$ cat src/rtl/core_pkg.sv
// Shared core definitions: opcode constants, instruction field positions
// and the fetch state encoding used by the fetch unit and decoder.
package core_pkg;

    localparam logic [4:0] OP_RTYPE = 5'b00000;
    localparam logic [4:0] OP_LDR   = 5'b00001;
    localparam logic [4:0] OP_STR   = 5'b00010;
    localparam logic [4:0] OP_BEQ   = 5'b00011;
    localparam logic [4:0] OP_ADDI  = 5'b00100;

    localparam int OPCODE_MSB = 31;
    localparam int OPCODE_LSB = 27;
    localparam int ALUOP_MSB  = 26;
    localparam int ALUOP_LSB  = 24;

    typedef enum logic [2:0] {
        S_REQ   = 3'd0,
        S_WAIT  = 3'd1,
        S_HOLD  = 3'd2,
        S_FLUSH = 3'd3,
        S_HALT  = 3'd4
    } fetch_state_t;

endpackage

$ cat src/rtl/instr_fetch_unit_legal_chk.sv
// Combinational opcode legality check against the core opcode set.
module opcode_legal_chk
    import core_pkg::*;
(
    input  logic [4:0] i_opcode,
    output logic       o_legal
);

    always_comb begin
        case (i_opcode)
            OP_RTYPE, OP_LDR, OP_STR, OP_BEQ, OP_ADDI: o_legal = 1'b1;
            default:                                   o_legal = 1'b0;
        endcase
    end

endmodule

$ cat src/rtl/instr_fetch_unit.sv
// Instruction fetch front end: PC, single-outstanding imem request,
// valid/ready hand-off to decode, branch redirect and illegal-opcode halt.
//
// state   | meaning
// S_REQ   | issue fetch at PC
// S_WAIT  | waiting for read data of the live request
// S_HOLD  | instruction presented to decode
// S_FLUSH | waiting for a stale response to discard
// S_HALT  | illegal opcode seen, frozen until reset
module instr_fetch_unit
    import core_pkg::*;
#(
    parameter int            AW       = 32,
    parameter logic [AW-1:0] RESET_PC = '0,
    parameter int            PC_STEP  = 4
) (
    input  logic          i_clk,
    input  logic          i_rst_n,
    output logic          o_imem_req,
    output logic [AW-1:0] o_imem_addr,
    input  logic          i_imem_rvalid,
    input  logic [31:0]   i_imem_rdata,
    output logic          o_instr_valid,
    input  logic          i_instr_ready,
    output logic [31:0]   o_instr,
    output logic [4:0]    o_opcode,
    output logic [2:0]    o_aluop,
    output logic [AW-1:0] o_pc_out,
    input  logic          i_branch_taken,
    input  logic [AW-1:0] i_branch_target,
    output logic          o_illegal
);

    fetch_state_t  r_state;
    fetch_state_t  w_next;
    logic [AW-1:0] r_pc;
    logic [AW-1:0] r_pc_out;
    logic [31:0]   r_instr;
    logic          r_valid;
    logic          r_illegal;
    logic          w_legal;
    logic          w_req;
    logic          w_redirect;
    logic          w_capture;
    logic          w_release;
    logic          w_trap;

    opcode_legal_chk u_legal_chk (
        .i_opcode (r_instr[OPCODE_MSB:OPCODE_LSB]),
        .o_legal  (w_legal)
    );

    always_ff @(posedge i_clk or negedge i_rst_n) begin
        if (!i_rst_n) begin
            r_state <= S_REQ;
        end else begin
            r_state <= w_next;
        end
    end

    always_comb begin
        w_next = r_state;
        case (r_state)
            S_REQ:   w_next = i_branch_taken ? S_FLUSH : S_WAIT;
            S_WAIT: begin
                if (i_branch_taken) begin
                    w_next = i_imem_rvalid ? S_REQ : S_FLUSH;
                end else if (i_imem_rvalid) begin
                    w_next = S_HOLD;
                end
            end
            S_HOLD: begin
                if (i_branch_taken) begin
                    w_next = S_REQ;
                end else if (!w_legal) begin
                    w_next = S_HALT;
                end else if (i_instr_ready) begin
                    w_next = S_REQ;
                end
            end
            // A response landing with a redirect still ends the flush; the new
            // target has no request in flight yet.
            S_FLUSH: if (i_imem_rvalid) w_next = S_REQ;
            S_HALT:  w_next = S_HALT;
            default: w_next = S_REQ;
        endcase
    end

    // Request is qualified by reset so the bus stays quiet while held in reset.
    always_comb begin
        w_req      = (r_state == S_REQ) && i_rst_n;
        w_redirect = i_branch_taken && (r_state != S_HALT);
        w_capture  = (r_state == S_WAIT) && i_imem_rvalid && !i_branch_taken;
        w_release  = (r_state == S_HOLD) && (i_branch_taken || (i_instr_ready && w_legal));
        w_trap     = (r_state == S_HOLD) && !i_branch_taken && !w_legal;
    end

    always_ff @(posedge i_clk or negedge i_rst_n) begin
        if (!i_rst_n) begin
            r_pc      <= RESET_PC;
            r_pc_out  <= '0;
            r_instr   <= '0;
            r_valid   <= 1'b0;
            r_illegal <= 1'b0;
        end else begin
            if (w_redirect) begin
                r_pc <= i_branch_target;
            end else if (w_capture) begin
                r_pc <= r_pc + AW'(PC_STEP);
            end
            if (w_capture) begin
                r_instr  <= i_imem_rdata;
                r_pc_out <= r_pc;
                r_valid  <= 1'b1;
            end else if (w_release) begin
                r_valid  <= 1'b0;
            end
            if (w_trap) begin
                r_illegal <= 1'b1;
            end
        end
    end

    assign o_imem_req    = w_req;
    assign o_imem_addr   = w_req ? r_pc : '0;
    assign o_instr_valid = r_valid;
    assign o_instr       = r_instr;
    assign o_opcode      = r_instr[OPCODE_MSB:OPCODE_LSB];
    assign o_aluop       = r_instr[ALUOP_MSB:ALUOP_LSB];
    assign o_pc_out      = r_pc_out;
    assign o_illegal     = r_illegal;

endmodule
$ cat config.mk
export PLATFORM = asap7
export DESIGN_NAME = instr_fetch_unit
export DESIGN_NICKNAME = d
export VERILOG_FILES = /design/src/rtl/core_pkg.sv /design/src/rtl/instr_fetch_unit_legal_chk.sv /design/src/rtl/instr_fetch_unit.sv
export SDC_FILE = /design/constraint.sdc
export NUM_CORES = 1
export LEC_CHECK = 0
export ABC_CLOCK_PERIOD_IN_PS = 780
export BUFFER_PORTS_ARGS = -buffer_cell BUFx4_ASAP7_75t_R
export CORE_MARGIN = 1
export CORE_UTILIZATION = 30
export CORNER = WC
export DETAILED_ROUTE_END_ITERATION = 10
export MAX_ROUTING_LAYER = M5
export PLACE_DENSITY_LB_ADDON = 0.12
export SYNTH_ARGS = -nofsm -noshare
export SYNTH_HDL_FRONTEND = slang
export SYNTH_SLANG_ARGS = --single-unit
$ cat constraint.sdc
# times in ps, capacitances in fF
create_clock -name i_clk -period 780 [get_ports i_clk]
set_input_delay 78 -clock i_clk [delete_from_list [all_inputs] [get_ports i_clk]]
set_output_delay 78 -clock i_clk [all_outputs]
set_load 1 [all_outputs]
## Word level (Yosys, flattened, before mapping)

Index checks and enable logic that the tools add are counted.
W data, S select, Z words.

| operators by class | value |
|---|---|
| reductions and logical operators | 17 |
| add/sub/neg operators | 1 |
| equality and inequality tests | 12 |
| muxes and demuxes | 15 |

Operators by type and width:

| operator | number |
|---|---|
| $mux W32 | 3 |
| $add A32 B3 Y32 const B | 1 |
| $mux W3 | 6 |
| $pmux W3 S5 | 1 |
| $eq A5 B2 Y1 const B | 2 |
| $logic_and A1 B1 Y1 | 8 |
| $eq A3 B2 Y1 const B | 2 |
| $ne A3 B3 Y1 const B | 2 |
| $eq A5 B1 Y1 const B | 1 |
| $eq A5 B3 Y1 const B | 1 |
| $logic_not A5 Y1 | 1 |
| $reduce_or A5 Y1 | 1 |
| $mux W2 | 2 |
| $ne A4 B4 Y1 const B | 1 |
| $reduce_bool A2 Y1 | 2 |
| $eq A3 B1 Y1 const B | 1 |
| $eq A3 B3 Y1 const B | 1 |
| $logic_not A3 Y1 | 1 |
| $mux W1 | 3 |
| $reduce_and A3 Y1 | 1 |
| $logic_not A1 Y1 | 2 |
| $ne A2 B2 Y1 const B | 1 |
| $logic_or A1 B1 Y1 | 1 |

| storage, ports and cells | value |
|---|---|
| output and inout port bits | 107 |
| register bits after elaboration | 101 |

## Logic depth before layout (Yosys ltp)

Gate-level depths: netlist of run 1.

| depth | value |
|---|---|
| word-level depth | 8 |
| depth in mapped cells | 8 |

## By module

Synthesis of run 1 repeated with hierarchy kept, for this count alone.

| unflattened totals | value |
|---|---|
| cell total of the unflattened synthesis | 587 |
| area total of the unflattened synthesis | 79.592 sq um |

Modules (own cells, without submodules):

| module | instances | cells an instance | area each (sq um) |
|---|---|---|---|
| instr_fetch_unit | 1 | 585 | 79.199 |
| opcode_legal_chk | 1 | 2 | 0.394 |

## Worst setup path before layout of run 1

No wires, ideal clock.

| timing path | value |
|---|---|
| path kind | register to register |
| start | reg r_pc[4] |
| end | reg r_pc[23] |
| buffers on the path | 1 |
| required time | 744.2 ps |
| arrival | 434.9 ps |
| path slack | 309.3 ps |
| cell stages (with the launch flop) | 7 |
| period minus slack after synthesis | 470.7 ps |
| cells stage by stage | DFFASRHQNx1 > OR5x1 > OR4x1 > BUFx6f > OR5x1 > AOI211x1 > AO221x1 |

| on the way | value |
|---|---|
| word-level cells in the longest chain between the ends | 3 |

RTL lines:

| element | RTL line | RTL |
|---|---|---|
| start: declaration | instr_fetch_unit.sv:36 | `logic [AW-1:0] r_pc;` |
| start signal: assignment | instr_fetch_unit.sv:107 | `r_pc <= i_branch_target;` |
| start signal: assignment | instr_fetch_unit.sv:109 | `r_pc <= r_pc + AW'(PC_STEP);` |
| $add A32 B3 Y32 | instr_fetch_unit.sv:109 |  |
| $mux W32 | instr_fetch_unit.sv:108 | `end else if (w_capture) begin` |
| $mux W32 | instr_fetch_unit.sv:106 | `if (w_redirect) begin` |

No other way between the ends. The select of a mux whose other input is x is not followed.
A chain may end at the register's enable or synchronous reset.

## Final worst setup path of run 1

| timing path | value |
|---|---|
| start | reg r_state[0] |
| end | out o_imem_addr[15] |

| on the way | value |
|---|---|
| word-level cells in the longest chain between the ends | 3 |

RTL lines:

| element | RTL line | RTL |
|---|---|---|
| start: declaration | instr_fetch_unit.sv:34 | `fetch_state_t r_state;` |
| start signal: assignment | instr_fetch_unit.sv:57 | `r_state <= w_next;` |
| $logic_not A3 Y1 | instr_fetch_unit.sv:91 | `w_req = (r_state == S_REQ) && i_rst_n;` |
| $logic_and A1 B1 Y1 | instr_fetch_unit.sv:91 |  |
| $mux W32 | instr_fetch_unit.sv:125 | `assign o_imem_addr = w_req ? r_pc : '0;` |
| end: declaration | instr_fetch_unit.sv:20 | `output logic [AW-1:0] o_imem_addr,` |

No other way between the ends.

==> results of run 1 <==
layout make-up:
type	count	area (sq um)	area share [%]
clock buffers	12	1.27	1.24
clock inverters	4	0.379	0.371
inverters	99	4.33	4.23
multi-input cells	319	31.6	30.9
flip-flops and latches	101	38.3	37.4
well taps	118	3.44	3.37
tie cells	101	4.42	4.32
repair buffers	182	18.5	18.1
power by group through the flow:
stage / sequential (W) / combinational [W] / clock (W)
2_1_floorplan: 0.000208 / 0.000158 / 0
3_3_place_gp: 0.000219 / 0.000249 / 0
3_5_place_dp: 0.000220 / 0.000250 / 0
4_1_cts: 0.000216 / 0.000252 / 0.0000680
5_1_grt: 0.000219 / 0.000262 / 0.0000714
6_report: 0.000216 / 0.000248 / 0.0000657
cell families after synthesis:
family | count (synthesis) | share of synthesized area [%]
AO/OA/AOI/OAI | 146 | 19.7
buffers and inverters | 149 | 10.7
XOR/XNOR | 3 | 0.614
AND/OR/NAND/NOR | 170 | 20.1
flip-flops | 101 | 48.9
other | 1 | 0.0558
metrics by stage:
step	util, %	setup WS [ps]
2_1_floorplan	-	309
3_3_place_gp	39.2	213
3_5_place_dp	39.2	198
4_1_cts	39.9	142
5_1_grt	39.9	127
6_report	39.9	152
sequential cells by signal (all words and copies together) (netlist names):
signal / cells
r_pc: 32
o_instr_valid: 1
o_instr: 32
o_illegal: 1
r_state: 3
o_pc_out: 32
final timing paths:
kind,endpoint,cells after the start
worst max-delay path,o_imem_addr[15],5
worst min-delay path,o_instr[24],1
worst max register to register,r_pc[31],5
worst min register to register,o_illegal,1
max in group asynchronous,o_pc_out[12],2
min in group i_clk,r_pc[3],2
layer usage:
layer / GRT usage, % / vias to the layer above
M1: - / 2227
M2: 15.9 / 3253
M3: 13.2 / 342
M4: 2.45 / 103
M5: 3.10 / 0
M6: - / 0
M7: - / -
cells in the final DEF, fill, tap and decap left out, types with 10 or more instances in the layout:
| master | synthesis | routed |
|---|---|---|
| INVx1 | 99 | 99 |
| AND2x2 | 35 | 35 |
| AO21x1 | 62 | 62 |
| OR3x1 | 16 | 16 |
| DFFASRHQNx1 | 101 | 101 |
| TIEHIx1 | 1 | 101 |
| BUFx4 | 0 | 184 |
| AO221x1 | 11 | 11 |
| OR4x1 | 13 | 13 |
| NAND2x1 | 36 | 36 |
| OR2x2 | 10 | 10 |
| NOR2x1 | 40 | 40 |
| OAI21x1 | 11 | 11 |
| OA21x2 | 37 | 37 |
==> flow_summary.yaml, run 1 <==
outcome:
  outcome: "finished, final reports clean"
power_and_ir_drop:
  power.density_nw_per_um2: 5180
  p_int_w: 0.000352
  total_power_w: 0.000530
  clkPwrFrac_pct: 12.4
  peakVddDrop_mv: 1.52
  comb_power_share_pct: 46.9
  swShare_pct: 33.3
  leakagePower_nw: 1070
  sequentialPowerShare_pct: 40.7
  switching_power_w: 0.000176
global_routing:
  grt_pass1_wl_microns: 2920
  grt_usage_pct: 9.15
  grt_pass1_vias: 5746
  grt_overflow_total: 0
  grt_start_max_net_pins: 71
setup_path:
  crit_buf_inv: 3
  crit_path_start: "r_state[0]"
  worstSetupStartpointType: "flip-flop"
  r2r_slack_ps: 198
  crit_path_top_delay_cell: "DFFASRHQNx1"
  cp_cell_sequence: "INVx1 -> OR3x1 -> BUFx2 -> NOR2x1 -> BUFx4"
  cp_top_family: "buffers and inverters"
  max_stage_delay_ps: 123
  cp_data_arrival_time_ps: 550
  critical_path_class: "flip-flop to output port"
  required_ps: 702
  reg2reg_from: "r_state[0]"
  crit_fanout: 21
  crit_path_end_kind: "output port"
final_layout:
  fin_cells: 936
  final_layout_size_suffix_gt1_share_pct: 35.6
  antenna_cells: 0
  final_area_sq_um: 102
  nNetsFinal: 882
  fill_cells: 1347
  syn_to_final_growth_pct: 30.5
clocking:
  numCtsBuffers: 9
  cts_resized: 0
  clk_pin_slew_ps: 45
  hold_buffers: 0
  htreeDepth: 3
  cts_max_path_buffers: 2
  cts_root_buf: "BUFx4"
  worstSkewPairLatency_ps: 99
  cts_setup_buffers: 0
  cts_tree: "built"
  clkSinkCount: 101
job:
  drv_cap: 0
placed_design:
  post_dp_cell_area_sq_um: 101
  io_buffer_count: 175
  dp.cells: 920
  globalplace.congestion: 0.611
  dpl.hpwl_microns: 1400
logic_synthesis:
  synth_top_area_share_pct: 48.9
  ys.warnings.count: 1
  synth_flop_cell: "DFFASRHQNx1"
  synth_area_leader_cell: "DFFASRHQNx1"
  ys_ff_latch: 101
  syn_area_sq_um: 78.3
  synth_most_common_cell: "DFFASRHQNx1"
  synth_cells: 570
  synthTopCellsByCount: "DFFASRHQNx1 (101), INVx1 (99), AO21x1 (62), BUFx2 (45), NOR2x1 (40)"
  ys_seq_area_share_pct: 48.9
  synth-async-reset-ratio_pct: 100
  yosysUniqueCellTypes: 34
  synth.avg_cell_area_sq_um: 0.137
  netlist_top_cells_area: "DFFASRHQNx1 (49%), AO21x1 (6.9%), INVx1 (5.5%)"
timing:
  min_period_ps: 628
  worst_pin_slew_ps: 264
  maxSlewViolCount: 0
  fmax_ghz: 1.59
  whs_ps: 4.43
  skew_ps: 8.13
  setup_violations: 0
  relSlewSlack_pct: 17.7
  hold_viol: 0
  finalCritPeriodShare_pct: 80.5
  tns_ps: 0
  rsz0062_at_grt: "false"
floorplan:
  die_area_sq_um: 330
  die_w_microns: 18.2
  row_count: 59
  initial_utilization_pct: 30.6
  die_y_microns: 18.2
  core_area_sq_um: 256
  ioPinCount: 176
detailed_routing:
  wl_m3_microns: 869
  drc_errors: 0
  routed.top_layer: "M5"
  wl_m4_microns: 160
  vias: 5925
  dr.pass1.iters: 4
  drt-initial-drc-count: 160
  vias_per_cell: 6.33
  drt-m2-wl_microns: 758
  ant_nets: 0
  wl_microns: 1910
  wire_per_inst_microns: 2.04
hold_path:
  min_path_type: "input pin to async pin"
(Power assumes the default switching activity.)
==> inputs of run 2 (changes only) <==
--- a/config.mk
+++ b/config.mk
@@ -5,7 +5,7 @@
 export SDC_FILE = /design/constraint.sdc
 export NUM_CORES = 1
 export LEC_CHECK = 0
-export ABC_CLOCK_PERIOD_IN_PS = 780
+export ABC_CLOCK_PERIOD_IN_PS = 540
 export BUFFER_PORTS_ARGS = -buffer_cell BUFx4_ASAP7_75t_R
 export CORE_MARGIN = 1
 export CORE_UTILIZATION = 30
==> constraint.sdc (replaced) <==
# times in ps, capacitances in fF
create_clock -name i_clk -period 540 [get_ports i_clk]
set_input_delay 54 -clock i_clk [delete_from_list [all_inputs] [get_ports i_clk]]
set_output_delay 54 -clock i_clk [all_outputs]
set_load 1 [all_outputs]
==> flow_summary.yaml, run 2 (synthesis gave the netlist of run 1 again) <==
placed_design:
  dp.cells: 949
  globalplace.congestion: 0.619
  dpl.hpwl_microns: 1450
  io_buffer_count: 175
  post_dp_cell_area_sq_um: 103
detailed_routing:
  ant_nets: 0
  wl_microns: 1960
  wire_per_inst_microns: 1.98
  vias_per_cell: 6.19
  dr.pass1.iters: 3
  drt-initial-drc-count: 127
  vias: 6118
  drc_errors: 0
floorplan:
  die_y_microns: 18.2
  core_area_sq_um: 256
  initial_utilization_pct: 30.6
  die_w_microns: 18.2
  ioPinCount: 176
  die_area_sq_um: 330
  row_count: 59
setup_path:
  required_ps: 486
  r2r_slack_ps: 27
  cp_data_arrival_time_ps: 467
  crit_buf_inv: 4
  r2r_cells: 6
  crit_path_end_kind: "output port"
  cp_top_family: "buffers and inverters"
  max_stage_delay_ps: 103
  critical_path_class: "flip-flop to output port"
  worstSetupStartpointType: "flip-flop"
  crit_path_top_delay_cell: "DFFASRHQNx1"
  cp_cell_sequence: "INVx1 -> BUFx2 -> OR3x1 -> BUFx5 -> NOR2x1 -> BUFx4"
  crit_fanout: 20
  reg2reg_from: "r_pc[9]"
  reg2reg_to: "r_pc[16]"
power_and_ir_drop:
  total_power_w: 0.000789
  peakVddDrop_mv: 2.25
  power.density_nw_per_um2: 7410
  leakagePower_nw: 1140
final_layout:
  syn_to_final_growth_pct: 36.1
  fin_cells: 988
  final_area_sq_um: 107
  fill_cells: 1352
  antenna_cells: 0
  final_layout_size_suffix_gt1_share_pct: 39.4
  fin_util_pct: 41.6
  layout_commonest_cell: "BUFx4"
  nNetsFinal: 934
  most-common-layout-cells: "BUFx4 (184), DFFASRHQNx1 (101), TIEHIx1 (101), INVx1 (99), AO21x1 (62)"
timing:
  maxSlewViolCount: 0
  hold_viol: 0
  finalCritPeriodShare_pct: 96.5
  worst_pin_slew_ps: 226
  min_period_ps: 521
  relSlewSlack_pct: 29.3
  rsz0062_at_grt: "true"
  setup_violations: 0
  fmax_ghz: 1.92
  skew_ps: 7.54
global_routing:
  grt_start_max_net_pins: 69
  grt_overflow_total: 0
  grt_usage_pct: 9.49
  grt_pass1_wl_microns: 3060
  grt_pass1_vias: 6150
clocking:
  clkSinkCount: 101
  cts_max_path_buffers: 2
  worstSkewPairLatency_ps: 99
  numCtsBuffers: 9
  htreeDepth: 3
  cts_tree: "built"
  cts_root_buf: "BUFx4"
  clk_pin_slew_ps: 48
outcome:
  outcome: "finished, final reports clean"
job:
  drv_cap: 0
hold_path:
  min_path_type: "input pin to async pin"
run 2: power by group:
group	internal (W)	switching (W)	leakage, nW
Sequential	0.000265	0.0000296	245
Combinational	0.000219	0.000170	862
Clock	0.0000449	0.0000598	32.9
Total	0.000529	0.000259	1140
run 2: timing repair:
item	4_1_cts	5_1_grt
endpoints found under the hold margin	26	0
setup buffers	3	0
gates resized for setup	2	2
hold buffers	20	0
endpoints found under the setup margin	33	22
run 2: how the worst max path moves through the flow:
| stage | start | to | slack (ps) | depth (start not counted) |
|---|---|---|---|---|
| 2_1_floorplan | r_pc[4] | r_pc[23] | 69 | 6 |
| 3_3_place_gp | r_pc[9] | r_pc[16] | 40 | 6 |
| 3_5_place_dp | r_pc[9] | r_pc[16] | 36 | 6 |
| 4_1_cts | r_state[0] | o_imem_addr[9] | 0.7 | 6 |
| 5_1_grt | r_state[0] | o_imem_addr[9] | -6 | 6 |
| 6_report | r_state[0] | o_imem_addr[9] | 19 | 6 |
run 2: metrics by stage:
stage          setup WS, ps  setup TNS [ps]  hold slack (ps)
6_report               18.6               0             3.93
5_1_grt               -6.32           -22.1           0.0807
4_1_cts               0.707               0             3.53
3_5_place_dp           35.6               0             62.1
3_3_place_gp           39.7               0             62.1
2_1_floorplan          69.3               0             25.8
run 2: final cells by class:
cell class	count	area (sq um)	share of cell area, %
clock inverters	3	0.306	0.287
inverters	99	4.33	4.06
clock buffers	13	1.57	1.48
well taps	118	3.44	3.23
flip-flops and latches	101	38.3	35.9
tie cells	101	4.42	4.15
repair buffers	234	22.6	21.2
multi-input cells	319	31.6	29.7
run 2: routing by layer:
metal,part of all wire [%],wire length (microns),up-vias,global-route usage [%]
M7,0,0,-,-
M6,0,0,0,-
M5,4.7,92,0,2.37
M4,7.7,151,108,2.38
M3,48,938,334,14.5
M2,40,773,3345,16.4
M1,-,-,2331,-
run 2: worst reg2reg max path: stages, from the launching register on:
cell,delay [ps]
DFFASRHQNx1,100
OR5x1,88
OR4x1,125
BUFx2,70
OA21x2,43
OA21x2,37
AO221x1,47
==> inputs of run 3 (changes only) <==
--- a/config.mk
+++ b/config.mk
@@ -5,7 +5,7 @@
 export SDC_FILE = /design/constraint.sdc
 export NUM_CORES = 1
 export LEC_CHECK = 0
-export ABC_CLOCK_PERIOD_IN_PS = 540
+export ABC_CLOCK_PERIOD_IN_PS = 500
 export BUFFER_PORTS_ARGS = -buffer_cell BUFx4_ASAP7_75t_R
 export CORE_MARGIN = 1
 export CORE_UTILIZATION = 30
==> constraint.sdc (replaced) <==
# times in ps, capacitances in fF
create_clock -name i_clk -period 500 [get_ports i_clk]
set_input_delay 50 -clock i_clk [delete_from_list [all_inputs] [get_ports i_clk]]
set_output_delay 50 -clock i_clk [all_outputs]
set_load 1 [all_outputs]
==> flow_summary.yaml, run 3 (synthesis gave the netlist of run 1 again) <==
power_and_ir_drop:
  sequentialPowerShare_pct: 37.1
  peakVddDrop_mv: 2.85
  leakagePower_nw: 1150
  clkPwrFrac_pct: 12.6
  power.density_nw_per_um2: 7920
  p_int_w: 0.000568
  swShare_pct: 33.1
  comb_power_share_pct: 50.3
  total_power_w: 0.000851
  switching_power_w: 0.000282
final_layout:
  antenna_cells: 0
  syn_to_final_growth_pct: 37.2
  final_layout_size_suffix_gt1_share_pct: 40.7
  most-common-layout-cells: "BUFx4 (184), DFFASRHQNx1 (101), TIEHIx1 (101), INVx1 (99), BUFx2 (68)"
  nNetsFinal: 950
  layout_commonest_cell: "BUFx4"
floorplan:
  initial_utilization_pct: 30.6
  ioPinCount: 176
  die_w_microns: 18.2
  core_area_sq_um: 256
  die_area_sq_um: 330
  die_y_microns: 18.2
  row_count: 59
detailed_routing:
  dr.pass1.iters: 4
  drc_errors: 0
  vias: 6250
  ant_nets: 0
  drt-initial-drc-count: 108
  wl_microns: 1970
  vias_per_cell: 6.23
  wire_per_inst_microns: 1.96
timing:
  skew_ps: 8.45
  relSlewSlack_pct: 31.1
  setup_violations: 0
  hold_viol: 0
  worst_pin_slew_ps: 221
  tns_ps: 0
  rsz0062_at_grt: "false"
  maxSlewViolCount: 0
  timing.final.ws_setup_ps: 14.6
  fmax_ghz: 2.06
  min_period_ps: 485
  finalCritPeriodShare_pct: 97.1
global_routing:
  m2_usage_pct: 16.5
  grt_pass1_wl_microns: 3050
  grt_start_max_net_pins: 58
  grt_pass1_vias: 6144
  grt_usage_pct: 9.43
  grt_overflow_total: 0
  top_usage_layer: "M2"
  grt_util_m3_pct: 13.9
  grt_util_m4_pct: 2.59
setup_path:
  critical_path_class: "flip-flop to flip-flop"
  crit_buf_inv: 1
  required_ps: 592
  crit_path_top_delay_cell: "OR4x2"
  cp_cell_sequence: "OR5x1 -> OR4x2 -> BUFx2 -> OA21x2 -> OA21x2 -> AO221x1"
  path_common_cell: "OA21x2"
  worstSetupStartpointType: "flip-flop"
  cp_data_arrival_time_ps: 577
  cp_top_family: "simple AND/OR/NAND/NOR gates"
  max_stage_delay_ps: 108
  crit_path_end_kind: "flip-flop"
  crit_fanout: 12
job:
  drv_cap: 0
outcome:
  outcome: "finished, final reports clean"
clocking:
  htreeDepth: 3
  cts_max_path_buffers: 2
  clk_pin_slew_ps: 45
  cts_root_buf: "BUFx4"
  numCtsBuffers: 9
  clkSinkCount: 101
  worstSkewPairLatency_ps: 99
  cts_tree: "built"
placed_design:
  io_buffer_count: 175
  post-place-ws_ps: 6.42
  globalplace.congestion: 0.634
  dpl.hpwl_microns: 1490
hold_path:
  min_path_type: "input pin to async pin"
[run 3: changes by cell type in the layout (fill, tap and decap cells not counted), sizes merged]
cell  delta
INV      +1
BUF     +15
[run 3: path summary, 6_finish.rpt]
kind	slack, ps	startpoint	cells past startpoint	endpoint
min reg2reg	81	o_illegal	1	o_illegal
max reg2reg	15	r_pc[9]	6	r_pc[16]
min	9	i_rst_n	3	o_pc_out[19]
max in group asynchronous	396	i_rst_n	3	o_instr[14]
max	15	r_pc[9]	6	r_pc[16]
min in group i_clk	10	i_imem_rdata[0]	3	o_instr[0]
[run 3: stage by stage]
step / cells / hold WS, ps / area, sq um / utilization [%]
after detailed placement: 960 / 62.5 / 104 / 40.4
final: 1004 / 9.07 / 107 / 41.9
after floorplan: 670 / 21.8 / 82.7 / -
after global placement: 960 / 62.9 / 104 / 40.4
after global routing: 1004 / 0.0702 / 107 / 41.9
after CTS: 999 / 1.38 / 107 / 41.8
[run 3: per-layer routing]
metal | vias to the layer above | part of all wire, % | routed length (microns)
M5 | 0 | 4.9 | 97
M4 | 105 | 7.9 | 155
M6 | 0 | 0 | 0
M3 | 318 | 46 | 913
M7 | - | 0 | 0
M2 | 3464 | 41 | 805
M1 | 2363 | - | -
[run 3: worst register-to-register path, stage by stage, from the launching register on]
cell	delay (ps)
DFFASRHQNx1	100
OR5x1	90
OR4x2	108
BUFx2	57
OA21x2	41
OA21x2	37
AO221x1	47
[run 3: repair_timing]
item / CTS / global route
hold endpoints to repair: 30 / 4
setup endpoints to repair: 33 / 27
pin swaps: 1 / 0
gates resized for setup: 1 / 1
hold buffers: 21 / 4
setup buffers: 2 / 1
[run 3: layout make-up]
class	instances	area, sq um
sequential	101	38.3
tie	101	4.42
clock buffer	12	1.37
multi-input combinational	319	31.7
timing repair buffer	250	23.6
tap	118	3.44
inverter	99	4.33
clock inverter	4	0.365
fill	1350	149
[run 3: power by group through the flow]
stage | registers, W | clock network, W | logic (W)
floorplan | 0.000324 | 0 | 0.000246
global placement | 0.000324 | 0 | 0.000422
detailed placement | 0.000324 | 0 | 0.000424
CTS | 0.000317 | 0.000110 | 0.000432
global route | 0.000321 | 0.000116 | 0.000451
finish | 0.000316 | 0.000107 | 0.000428
